## config.mk

```make
export PLATFORM = ihp-sg13g2
export DESIGN_NAME = imem_loader
export DESIGN_NICKNAME = d
export VERILOG_FILES = /design/src/rtl/imem_loader.sv
export SDC_FILE = /design/constraint.sdc
export NUM_CORES = 1
export LEC_CHECK = 0
export CORE_ASPECT_RATIO = 1.25
export CORE_UTILIZATION = 50
export CTS_CLUSTER_SIZE = 5
export DETAILED_ROUTE_END_ITERATION = 12
export DONT_BUFFER_PORTS = 1
export GPL_ROUTABILITY_DRIVEN = 0
export GPL_TIMING_DRIVEN = 0
export PLACE_DENSITY = 0.71
export SETUP_SLACK_MARGIN = 0.4
export SYNTH_ARGS = -nofsm -noshare
export SYNTH_HDL_FRONTEND = slang
export SYNTH_SLANG_ARGS = --single-unit
```

## constraint.sdc

```tcl
create_clock -name clock -period 1.55 [get_ports clock]
set_input_delay 0.0775 -clock clock [delete_from_list [all_inputs] [get_ports clock]]
set_output_delay 0.0775 -clock clock [all_outputs]
set_load 0.02 [all_outputs]
```

## src/rtl/imem_loader.sv

```systemverilog
// Serial program loader: receives a length byte, 4-byte big-endian words and an XOR checksum,
// writes each word to instruction memory and holds the CPU until the load completes.
//
// Ports:
//   clock, reset            rising-edge clock, synchronous active-high reset
//   start                   begin a load (taken in IDLE only)
//   byte_in, byte_valid     serial byte stream, transfers when byte_ready is also high
//   byte_ready              loader accepts a byte this cycle
//   wr_en, wr_addr, wr_data instruction memory write port, one strobe per word
//   cpu_hold                freezes PC and pipeline while not idle
//   done                    one-cycle completion pulse
//   err                     checksum mismatch, sticky until the next start
module imem_loader #(
    parameter int ADDR_W = 8
) (
    input  logic              clock,
    input  logic              reset,
    input  logic              start,
    input  logic [7:0]        byte_in,
    input  logic              byte_valid,
    output logic              byte_ready,
    output logic              wr_en,
    output logic [ADDR_W-1:0] wr_addr,
    output logic [31:0]       wr_data,
    output logic              cpu_hold,
    output logic              done,
    output logic              err
);

    typedef enum logic [2:0] {
        IDLE,
        LEN,
        DATA,
        WRITE,
        CHK,
        DONE
    } state_t;

    state_t            state;
    logic [1:0]        cnt;
    logic [7:0]        acc;
    logic [ADDR_W-1:0] last;
    logic              xfer;

    assign xfer = byte_valid && byte_ready;

    // Outputs are registered alongside the state so each one always
    // reflects the state being entered on this edge.
    always_ff @(posedge clock) begin
        if (reset) begin
            state      <= IDLE;
            cnt        <= 2'd0;
            acc        <= 8'd0;
            last       <= '0;
            byte_ready <= 1'b0;
            wr_en      <= 1'b0;
            wr_addr    <= '0;
            wr_data    <= 32'd0;
            cpu_hold   <= 1'b0;
            done       <= 1'b0;
            err        <= 1'b0;
        end else begin
            unique case (state)
                IDLE: begin
                    if (start) begin
                        state      <= LEN;
                        err        <= 1'b0;
                        cnt        <= 2'd0;
                        wr_addr    <= '0;
                        acc        <= 8'd0;
                        byte_ready <= 1'b1;
                        cpu_hold   <= 1'b1;
                    end
                end
                LEN: begin
                    if (xfer) begin
                        // Length byte encodes N-1, which is the last address.
                        last  <= ADDR_W'(byte_in);
                        state <= DATA;
                    end
                end
                DATA: begin
                    if (xfer) begin
                        wr_data <= {wr_data[23:0], byte_in};
                        acc     <= acc ^ byte_in;
                        cnt     <= cnt + 2'd1;
                        if (cnt == 2'd3) begin
                            state      <= WRITE;
                            byte_ready <= 1'b0;
                            wr_en      <= 1'b1;
                        end
                    end
                end
                WRITE: begin
                    wr_en      <= 1'b0;
                    byte_ready <= 1'b1;
                    // Compare before incrementing so a full-depth load
                    // stops at the top address instead of wrapping.
                    if (wr_addr == last) begin
                        state <= CHK;
                    end else begin
                        wr_addr <= wr_addr + ADDR_W'(1);
                        cnt     <= 2'd0;
                        state   <= DATA;
                    end
                end
                CHK: begin
                    if (xfer) begin
                        err        <= (byte_in != acc);
                        byte_ready <= 1'b0;
                        done       <= 1'b1;
                        state      <= DONE;
                    end
                end
                DONE: begin
                    done     <= 1'b0;
                    cpu_hold <= 1'b0;
                    state    <= IDLE;
                end
                default: begin
                    state <= IDLE;
                end
            endcase
        end
    end

endmodule
```

# After elaboration in Yosys (flattened, before gate mapping)
# Cells that the tools add are included.
# W data, S select, Z words.
[word_totals]
ff_bits = 66
input_bits = 12
out_inout_bits = 45
[classes]
add_sub_neg = 2
n_reduce_logical = 21
n_eq_ne = 14
n_mux = 30
bitwise = 1
[ops]
columns = ["op", "count"]
rows = [
  ["$pmux W8 S2", 2],
  ["$mux W8", 3],
  ["$mux W3", 6],
  ["$pmux W3 S5", 1],
  ["$ne A2 B2 Y1 const B", 6],
  ["$reduce_and A3 Y1", 4],
  ["$reduce_bool A2 Y1", 6],
  ["$reduce_and A5 Y1", 2],
  ["$mux W1", 9],
  ["$add A8 B1 Y8 const B", 1],
  ["$eq A8 B8 Y1", 1],
  ["$ne A8 B8 Y1", 1],
  ["$pmux W1 S2", 4],
  ["$reduce_and A2 Y1", 4],
  ["$xor A8 B8 Y8", 1],
  ["$eq A3 B2 Y1 const B", 2],
  ["$eq A3 B3 Y1 const B", 2],
  ["$mux W2", 3],
  ["$pmux W2 S3", 1],
  ["$pmux W1 S4", 1],
  ["$reduce_and A4 Y1", 1],
  ["$reduce_bool A4 Y1", 1],
  ["$eq A3 B1 Y1 const B", 1],
  ["$logic_not A3 Y1", 1],
  ["4 further kinds", 4],
]

# Depth between registers and ports, before layout
# Gate-level depths: netlist of the first run.
[depth]
depth_word = 4
mapped_depth = 8
ltp_nobuf = 5

# Worst setup path after synthesis of the first run
# No wires, ideal clock.
[synth_path]
kind = "register -> register"
from = "register wr_addr[0]"
to = "register wr_addr[0]"
t_required_ps = 1424
arrival_time_ps = 1062
path_stages_with_launch = 7
slack_ps = 362
period_less_slack_ps = 1188
n_path_buf = 1
path_cell_list = "dfrbpq_1 > xnor2_1 > nand4_1 > o21ai_1 > buf_4 > nand3_1 > a21oi_1"
[synth_via]
elab_chain_len = 3
[synth_lines]
columns = ["element", "line", "source"]
rows = [
  ["from (decl)", "23", "output logic [ADDR_W-1:0] wr_addr,"],
  ["from (signal assigned)", "102", "wr_addr <= wr_addr + ADDR_W'(1);"],
  ["$add A8 B1 Y8 / $eq A8 B8 Y1 (equally long branches)", "102, 99", ""],
  ["$mux W8 / $ne A2 B2 Y1 (equally long branches)", "-", ""],
  ["$pmux W8 S2 / $reduce_and A3 Y1 (equally long branches)", "-", ""],
]
# Parallel ways exist; a longest one is shown, timed or not. The select of a mux whose other input is x is not followed.
# A chain may end at the register's enable or synchronous reset.

# Worst setup path in the final report of the first run
[layout_path]
from = "register state[2]"
to = "register wr_addr[7]"
[layout_via]
elab_chain_len = 3
[layout_lines]
columns = ["element", "line", "source"]
rows = [
  ["from (decl)", "39", "state_t state;"],
  ["from (signal assigned)", "51", "state <= IDLE;"],
  ["from (signal assigned)", "66", "state <= LEN;"],
  ["from (signal assigned)", "79", "state <= DATA;"],
  ["$eq A3 B2 Y1 / $logic_not A3 Y1 (equally long branches)", "63", "unique case (state)"],
  ["$ne A2 B2 Y1 (no line) / $reduce_bool A2 Y1 (equally long branches)", "-", ""],
  ["$reduce_and A3 Y1 (no line)", "-", ""],
]
# Parallel ways exist; a longest one is shown, timed or not.

==> results by group, run 1 <==
Cells and area
  • Layout area overhead: 37.17%
  • Share of cells above drive strength 1: 24.45%
  • Antenna diode count: 0
  • Nets: 544
  • Post-route cell area: 8457 µm²

Timing
  • Slew HR: 88.91%
  • # setup viols final: 0
  • Final period util: 78.00%
  • Max-fanout violation count: 1
  • Skew final: 0.004349 ns
  • Worst hold slack: 0.02942 ns
  • Minimum clock period: 1.209 ns
  • Fin Setup TNS: 0 ns
  • Slew @ Worst Pin: 0.2780 ns
  • Max Clk Rate: 0.8272 GHz
  • RSZ-0062 raised after global routing: yes
  • Max-slew violations: 0
  • Fin. Hold Viols: 0
  • Worst setup margin: 0.3411 ns

Global routing
  • Grt ovf: 0
  • Pin count of the biggest net entering global routing: 17
  • Antenna violations before repair: 0
  • Number of global-route vias before repair: 3068
  • First-pass GRT wire length: 21250 µm
  • Gr usage total: 9.060%

Die
  • Core ar.: 11960 µm²
  • N_taps: 0
  • Die width: 134.3 µm
  • Initial core utilization: 51.55%
  • Die area: 21380 µm²
  • Cell row count: 32
  • Die height: 159.2 µm
  • Num ports: 57

Place
  • Dpl ws: -0.4391 ns
  • Port Buffers: 0
  • Dpl cell area: 6802 µm²
  • Post-detail-place hpwl: 9339 µm

Clocking
  • CTS root buffer: buf_4
  • Worst-skew pair later-pin latency: 0.33 ns
  • CTS H-Tree Depth: 4
  • CTS tree: done
  • Count of clock tree sinks: 66
  • Cts bufs inserted: 17
  • Clock Pin Slew Worst Setup and Hold Paths: 0.03 ns
  • Clock tree buffer depth: 2

Route
  • Final WL: 13930 µm
  • Detailed-route DRC error count: 0
  • Wirelength per Cell: 25.60 µm
  • DRT antenna net count: 0
  • DR iter-0 viols: 230
  • DR vias/cell: 5.744
  • Initial DRT Pass Iterations: 4
  • Vias post-DR: 3125

Synth
  • Distinct cells, synth: 37
  • Sequential area share after synthesis: 52.44%
  • Synthesized netlist cell count: 378
  • Most used flip-flop cell after synthesis: dfrbpq_1
  • Synth Area per Inst: 16.31 µm²
  • Syn. warnings: 1
  • Seq cells post-synth: 66
  • Synthesized cell area: 6165 µm²

Critical path
  • Startpoint Class: flip-flop
  • Worst Path Max Fanout: 8
  • Cells along the critical path: buf_8 > buf_16 > nand2b_2 > nor2_2 > buf_8 > o21ai_1 > buf_4 > buf_8 > or3_2 > a21oi_2
  • Arr. time, crit path: 1.41 ns
  • Critical path's most frequent cell: buf_8
  • Buf/Inv on CP: 5
  • Max incr delay on CP: 0.19 ns
  • CP top delay family: buffers and inverters
  • WS Path Type: reg2reg
  • Critical Path End Type: flip-flop
  • Worst Path Required: 1.75 ns
  • Worst path slowest cell: dfrbpq_2

Hold path
  • Hold Crit Class: in2reg

Pwr
  • VDD IR max: 0.005439 V
  • Pwr dens: 565.0 nW/µm²
  • Leak: 283.0 nW

Status
  • Result of the run: finished, violations left
  • Failing checks: fanout limit

Run
  • Max-cap violations: 0
-- area by class of cell --
type,instances,area (µm²)
plain buffers,20,321.1
clock buffers,17,391.9
clock inverters,14,76.20
fillers,534,3504
inverters,9,61.69
multi-input cells,282,2847
flip-flops and latches,66,3255
tie cells,66,479.0
repair buffers,70,1025
-- cells in the final DEF (no fill, tap or decap), types with 9 or more instances in the layout --
cell	n
a21oi_1	34
a21oi_2	25
buf_1	46
buf_16	10
buf_2	10
buf_8	27
dfrbpq_1	54
dfrbpq_2	12
dlygate4sd3_1	11
inv_1	22
nand2_1	53
nand2_2	27
nand3_1	14
nor2_1	23
nor2b_1	9
o21ai_1	18
or2_1	10
tiehi	66
xnor2_1	9
-- registers in the layout (all words and copies together) (netlist names) --
register,cells
wr_data,32
acc,8
last,8
wr_addr,8
state,3
cnt,2
byte_ready,1
cpu_hold,1
done,1
err,1
wr_en,1
-- stage by stage --
stage	power, mW	utilization (%)	cells
6_report	4.778	70.71	544
5_1_grt	4.968	70.71	544
4_1_cts	4.698	67.58	532
3_5_place_dp	3.102	56.87	465
3_3_place_gp	3.056	55.54	443
2_1_floorplan	2.945	-	443
-- worst paths after layout --
| kind | start | endpoint | slack (ns) | cells after the start |
|---|---|---|---|---|
| setup / recovery | state[2] | wr_addr[7] | 0.34 | 10 |
| hold / removal | byte_valid | wr_en | 0.03 | 4 |
| setup reg to reg | state[2] | wr_addr[7] | 0.34 | 10 |
| hold reg to reg | cnt[1] | cnt[1] | 0.32 | 2 |
-- routing by layer --
metal / wire (µm) / vias up / track usage (%)
Metal3: 5273 / 126 / 12.42
Metal5: 24 / - / 0
Metal4: 826 / 2 / 0.3183
Metal1: - / 1596 / -
Metal2: 7804 / 1401 / 24.81
-- synth_stat cells, types with 5 or more instances --
library cell  instances  area, µm²
nand2_1              75      544.3
dfrbpq_1             66       3233
a21oi_1              59      535.2
nor2_1               29      210.5
o21ai_1              18      163.3
nand3_1              14      127.0
buf_1                11      79.83
nor2b_1              11      99.79
or2_1                10      90.72
xnor2_1               9      130.6
inv_1                 8      43.55
xor2_1                8      116.1
a21o_1                5      63.50
buf_8                 5      117.9
nand2_2               5      54.43
nand4_1               5      54.43
nor3_1                5      45.36
nor4_1                5      54.43
-- logic make-up after synthesis --
| kind of cell | share of synthesized area (%) |
|---|---|
| buf+inv | 5.474 |
| simple gates | 24.31 |
| compound gates | 13.65 |
| other cells | 0.1177 |
| flops | 52.44 |
| xor+xnor | 4.002 |
-- worst min-delay path: stages --
cell     delay, ns
a21oi_2       0.08
nor3_1        0.05
a21oi_1       0.08
nor3_1        0.04
-- where the power goes --
group          internal, mW  total, mW  switching [mW]
clock network         0.804       1.31           0.505
logic                 0.497      0.981           0.484
registers              2.42       2.49          0.0668
-- what timing repair did --
item / 4_1_cts / 5_1_grt
endpoints found under the hold margin: 30 / 0
setup buffers: 25 / 12
setup endpoints to repair: 62 / 57
hold buffers: 11 / 0
resized for setup: 70 / 57
pin swaps: 29 / 34
No activity file was read; power rests on OpenSTA's default activity.
==> run 2, diff against run 1 <==
Settings changed: PLACE_DENSITY 0.71 to 0.73.
Clock period 1.55 ns to 1 ns, I/O delays scaled along.
==> results by group, run 2 (synthesized netlist as in run 1, its figures left out) <==
Status
  • Result of the run: finished, violations left
  • Failing checks: fanout limit, setup timing

Cells and area
  • Nets: 570
  • Layout area overhead: 51.94%
  • Share of cells above drive strength 1: 43.86%
  • Max reg flops: 32
  • Commonest cells after routing, fill and taps aside: tiehi, dfrbpq_2, nand2_2
  • Largest Register: wr_data
  • Fin cells: 570
  • Filler cells: 421
  • Most common cell after layout, fill and taps aside: tiehi
  • Antenna diode count: 0

Critical path
  • Worst Path Required: 1.20 ns
  • Startpoint Class: flip-flop
  • WS Path Type: reg2reg
  • Critical Path End Type: flip-flop
  • Arr. time, crit path: 1.55 ns
  • Worst Path Max Fanout: 8

Timing
  • Max-slew violations: 0
  • Skew final: 0.004960 ns
  • Max Clk Rate: 0.7409 GHz
  • Fin. Hold Viols: 0
  • RSZ-0062 raised after global routing: yes
  • Fin Setup TNS: -15.52 ns
  • Final period util: 135.0%
  • Minimum clock period: 1.350 ns
  • Slew @ Worst Pin: 0.2467 ns
  • Max-fanout violation count: 1
  • Slew HR: 90.16%
  • Worst setup margin: -0.3497 ns
  • # setup viols final: 64

Die
  • Die width: 134.3 µm
  • Cell row count: 32
  • Die area: 21380 µm²
  • N_taps: 0
  • Num ports: 57
  • Initial core utilization: 51.55%
  • Core ar.: 11960 µm²
  • Die height: 159.2 µm

Clocking
  • Worst-skew pair later-pin latency: 0.34 ns
  • CTS H-Tree Depth: 4
  • Cts bufs inserted: 17
  • CTS root buffer: buf_4
  • CTS tree: done
  • Count of clock tree sinks: 66
  • Clock tree buffer depth: 2
  • Clock Pin Slew Worst Setup and Hold Paths: 0.03 ns

Pwr
  • Leak: 261.2 nW
  • VDD IR max: 0.009391 V
  • Total power: 7.932 mW
  • Pwr dens: 846.8 nW/µm²

Global routing
  • Antenna violations before repair: 0
  • Gr usage total: 10.29%
  • Pin count of the biggest net entering global routing: 17
  • Grt ovf: 0
  • Number of global-route vias before repair: 3288
  • First-pass GRT wire length: 23930 µm

Route
  • Vias post-DR: 3553
  • Detailed-route DRC error count: 0
  • DR vias/cell: 6.233
  • Wirelength per Cell: 30.12 µm
  • DR iter-0 viols: 307
  • Final WL: 17170 µm
  • DRT antenna net count: 0
  • Initial DRT Pass Iterations: 4

Place
  • Port Buffers: 0
  • Post-detail-place hpwl: 9125 µm
  • Placed insts: 465
  • Dpl ws: -0.9283 ns

Hold path
  • Hold Crit Class: in2reg

Run
  • Max-cap violations: 0
==> run 2: stage by stage <==
stage	hold slack (ns)	util (%)	area, µm²
6_report	0.02340	78.32	9368
5_1_grt	0.005003	78.32	9368
4_1_cts	-0.02918	74.12	8865
3_5_place_dp	0.1698	57.62	6891
3_3_place_gp	0.1675	56.28	6731
2_1_floorplan	0.1584	-	6731
==> run 2: what timing repair did <==
item                                   in CTS  in global routing
hold buffers                               10                  0
setup endpoints to repair                 111                111
gates resized for setup                   184                 61
pin swaps                                  58                 40
endpoints found under the hold margin      33                  0
setup buffers                              46                 18
==> run 2: routing by layer <==
metal / routed length [µm] / global-route usage (%) / vias to the layer above
Metal4: 1769 / 0.7428 / 5
Metal2: 9431 / 28.93 / 1662
Metal5: 35 / 0 / -
Metal1: - / - / 1637
Metal3: 5934 / 13.22 / 249
==> run 2: path summary, 6_finish.rpt <==
path / startpoint / endpoint / slack (ns) / depth (start not counted)
hold reg to reg: cnt[1] / cnt[1] / 0.32 / 2
hold / removal: byte_valid / done / 0.02 / 4
setup reg to reg: state[2] / acc[0] / -0.35 / 12
setup / recovery: state[2] / acc[0] / -0.35 / 12
==> run 2: final cells by class <==
cell class / instances / area [µm²] / area share (%)
sequential: 66 / 3319 / 35.43
multi-input combinational: 282 / 3057 / 32.64
timing repair buffer: 96 / 1580 / 16.87
tie: 66 / 479.0 / 5.113
buffer: 20 / 397.4 / 4.242
clock buffer: 17 / 391.9 / 4.184
clock inverter: 14 / 76.20 / 0.8135
inverter: 9 / 67.13 / 0.7166
==> run 2: report_power, final <==
part           total, mW  switching (mW)  internal, mW
Combinational       1.97           0.949          1.02
Clock               2.08           0.837          1.25
Sequential          3.87           0.110          3.76
==> run 2: worst max-delay path: stages, from the launching register on <==
cell and delay (ns):
dfrbpq_1 0.18, buf_8 0.08, buf_16 0.07, buf_2 0.08, buf_8 0.07, nor2_2 0.07
nand3_1 0.13, buf_4 0.14, buf_8 0.09, buf_16 0.08, nor2_2 0.06, o21ai_1 0.09
a21oi_2 0.09
==> run 3, diff against run 2 <==
Settings changed: CORE_MARGIN set to 20, PLACE_DENSITY 0.73 to 0.75.
Clock period 1 ns to 1.35 ns, I/O delays scaled along.
==> results by group, run 3 (synthesized netlist as in run 1, its figures left out) <==
Pwr
  • Pwr dens: 638.0 nW/µm²
  • Leak: 268.6 nW
  • VDD IR max: 0.005470 V

Route
  • Initial DRT Pass Iterations: 4
  • Detailed-route DRC error count: 0
  • DRT antenna net count: 0
  • DR vias/cell: 6.067
  • DR iter-0 viols: 204
  • Final WL: 16100 µm
  • Wirelength per Cell: 28.50 µm
  • Vias post-DR: 3428

Cells and area
  • Share of cells above drive strength 1: 32.21%
  • Filler cells: 463
  • Max reg flops: 32
  • Area of the multi-input gates: 2970 µm²
  • Antenna diode count: 0
  • Most common cell after layout, fill and taps aside: tiehi
  • Commonest cells after routing, fill and taps aside: tiehi, dfrbpq_1, nand2_1
  • Register Area: 3255 µm²
  • Layout area overhead: 45.91%
  • Nets: 565
  • Largest Register: wr_data

Clocking
  • CTS root buffer: buf_4
  • CTS H-Tree Depth: 4
  • Cts bufs inserted: 17
  • Clock tree buffer depth: 2
  • CTS tree: done
  • Worst-skew pair later-pin latency: 0.33 ns
  • Count of clock tree sinks: 66
  • Clock Pin Slew Worst Setup and Hold Paths: 0.03 ns

Timing
  • Minimum clock period: 1.234 ns
  • Final period util: 91.44%
  • # setup viols final: 0
  • Worst setup margin: 0.1156 ns
  • Max Clk Rate: 0.8101 GHz
  • Slew HR: 89.10%
  • Skew final: 0.002018 ns
  • Fin. Hold Viols: 0
  • Max-fanout violation count: 1
  • Max-slew violations: 0
  • Fin Setup TNS: 0 ns
  • RSZ-0062 raised after global routing: yes
  • Slew @ Worst Pin: 0.2732 ns

Global routing
  • Gr usage total: 9.010%
  • Antenna violations before repair: 0
  • First-pass GRT wire length: 22460 µm
  • Pin count of the biggest net entering global routing: 17
  • Number of global-route vias before repair: 3103
  • Grt ovf: 0

Die
  • Die width: 139.3 µm
  • Num ports: 57
  • Die area: 22870 µm²
  • Initial core utilization: 51.55%
  • Die height: 164.2 µm
  • Core ar.: 11960 µm²
  • N_taps: 0
  • Cell row count: 32

Hold path
  • Hold Crit Class: in2reg
  • Hold depth: 4
  • Hold Crit Start: byte_valid

Critical path
  • Worst Path Required: 1.53 ns
  • Max incr delay on CP: 0.19 ns
  • Critical Path End Type: flip-flop
  • WS Path Type: reg2reg
  • Critical path's most frequent cell: buf_8
  • Arr. time, crit path: 1.41 ns
  • Cells along the critical path: buf_8 > buf_16 > nand2b_2 > nor2_2 > buf_8 > o21ai_1 > buf_4 > buf_8 > buf_2 > a221oi_1
  • Worst path slowest cell: dfrbpq_2
  • Crit. Startpoint: state[2]
  • Worst Path Max Fanout: 5
  • Worst R2R Path Depth: 10
  • RR Startpoint: state[2]
  • Startpoint Class: flip-flop

Place
  • Post-detail-place hpwl: 9512 µm
  • Dpl ws: -0.5782 ns
  • Port Buffers: 0

Run
  • Max-cap violations: 0

Status
  • Result of the run: finished, violations left
  • Failing checks: fanout limit
run 3: cell count changes in the layout (fill, tap and decap cells not counted), moves of 2 or more:
cell	before	now
dfrbpq_1	19	54
a21oi_2	39	34
dfrbpq_2	47	12
buf_16	15	13
nand2_1	34	44
nor2b_2	7	4
nor2_1	14	20
nor2b_1	4	7
buf_8	41	34
nand2_2	46	36
buf_1	41	43
nor2_2	17	11
a21oi_1	20	25
run 3: final timing paths:
path                   end  slack (ns)
hold / removal       wr_en        0.04
setup reg to reg  state[1]        0.12
hold reg to reg     cnt[1]        0.33
setup / recovery  state[1]        0.12
run 3: layout make-up:
type	count	area share (%)
flip-flops and latches	66	36.18
multi-input cells	282	33.02
repair buffers	91	15.67
tie cells	66	5.325
clock buffers	17	4.357
plain buffers	20	3.913
clock inverters	14	0.8471
inverters	9	0.6858
run 3: routing by layer:
metal / track usage, % / up-vias / wire, µm / share of wire, %
Metal1: - / 1631 / - / -
Metal2: 26.14 / 1575 / 8749 / 54
Metal3: 11.64 / 222 / 5709 / 35
Metal4: 0.3547 / 0 / 1642 / 10
Metal5: 0 / - / 0 / 0
run 3: metrics by stage:
| step | hold slack, ns | utilization (%) | instances | total power, mW | area, µm² |
|---|---|---|---|---|---|
| floorplan | 0.1759 | - | 443 | 3.389 | 6657 |
| global placement | 0.1854 | 55.66 | 443 | 3.517 | 6657 |
| detailed placement | 0.1916 | 56.99 | 465 | 3.573 | 6817 |
| CTS | 0.001970 | 71.47 | 549 | 5.535 | 8548 |
| global route | 0.05254 | 75.21 | 565 | 5.918 | 8996 |
| finish | 0.03883 | 75.21 | 565 | 5.739 | 8996 |
run 3: power breakdown:
| part | switching [mW] | internal [mW] | total [mW] |
|---|---|---|---|
| registers | 0.0795 | 2.78 | 2.86 |
| logic | 0.652 | 0.689 | 1.34 |
| clock network | 0.614 | 0.924 | 1.54 |
run 3: worst max-delay path: cells and delay by family (launching register included):
family / cells / cell delay (ns)
buffers and inverters: 6 / 0.49
AOI/OAI and AO/OA: 2 / 0.21
and+or+nand+nor: 2 / 0.20
DFF: 1 / 0.19
run 3: repair_timing:
action	4_1_cts	5_1_grt
hold endpoints to repair	32	0
gates resized for setup	122	56
pin swaps	51	35
hold buffers	11	0
endpoints found under the setup margin	66	66
setup buffers	42	16
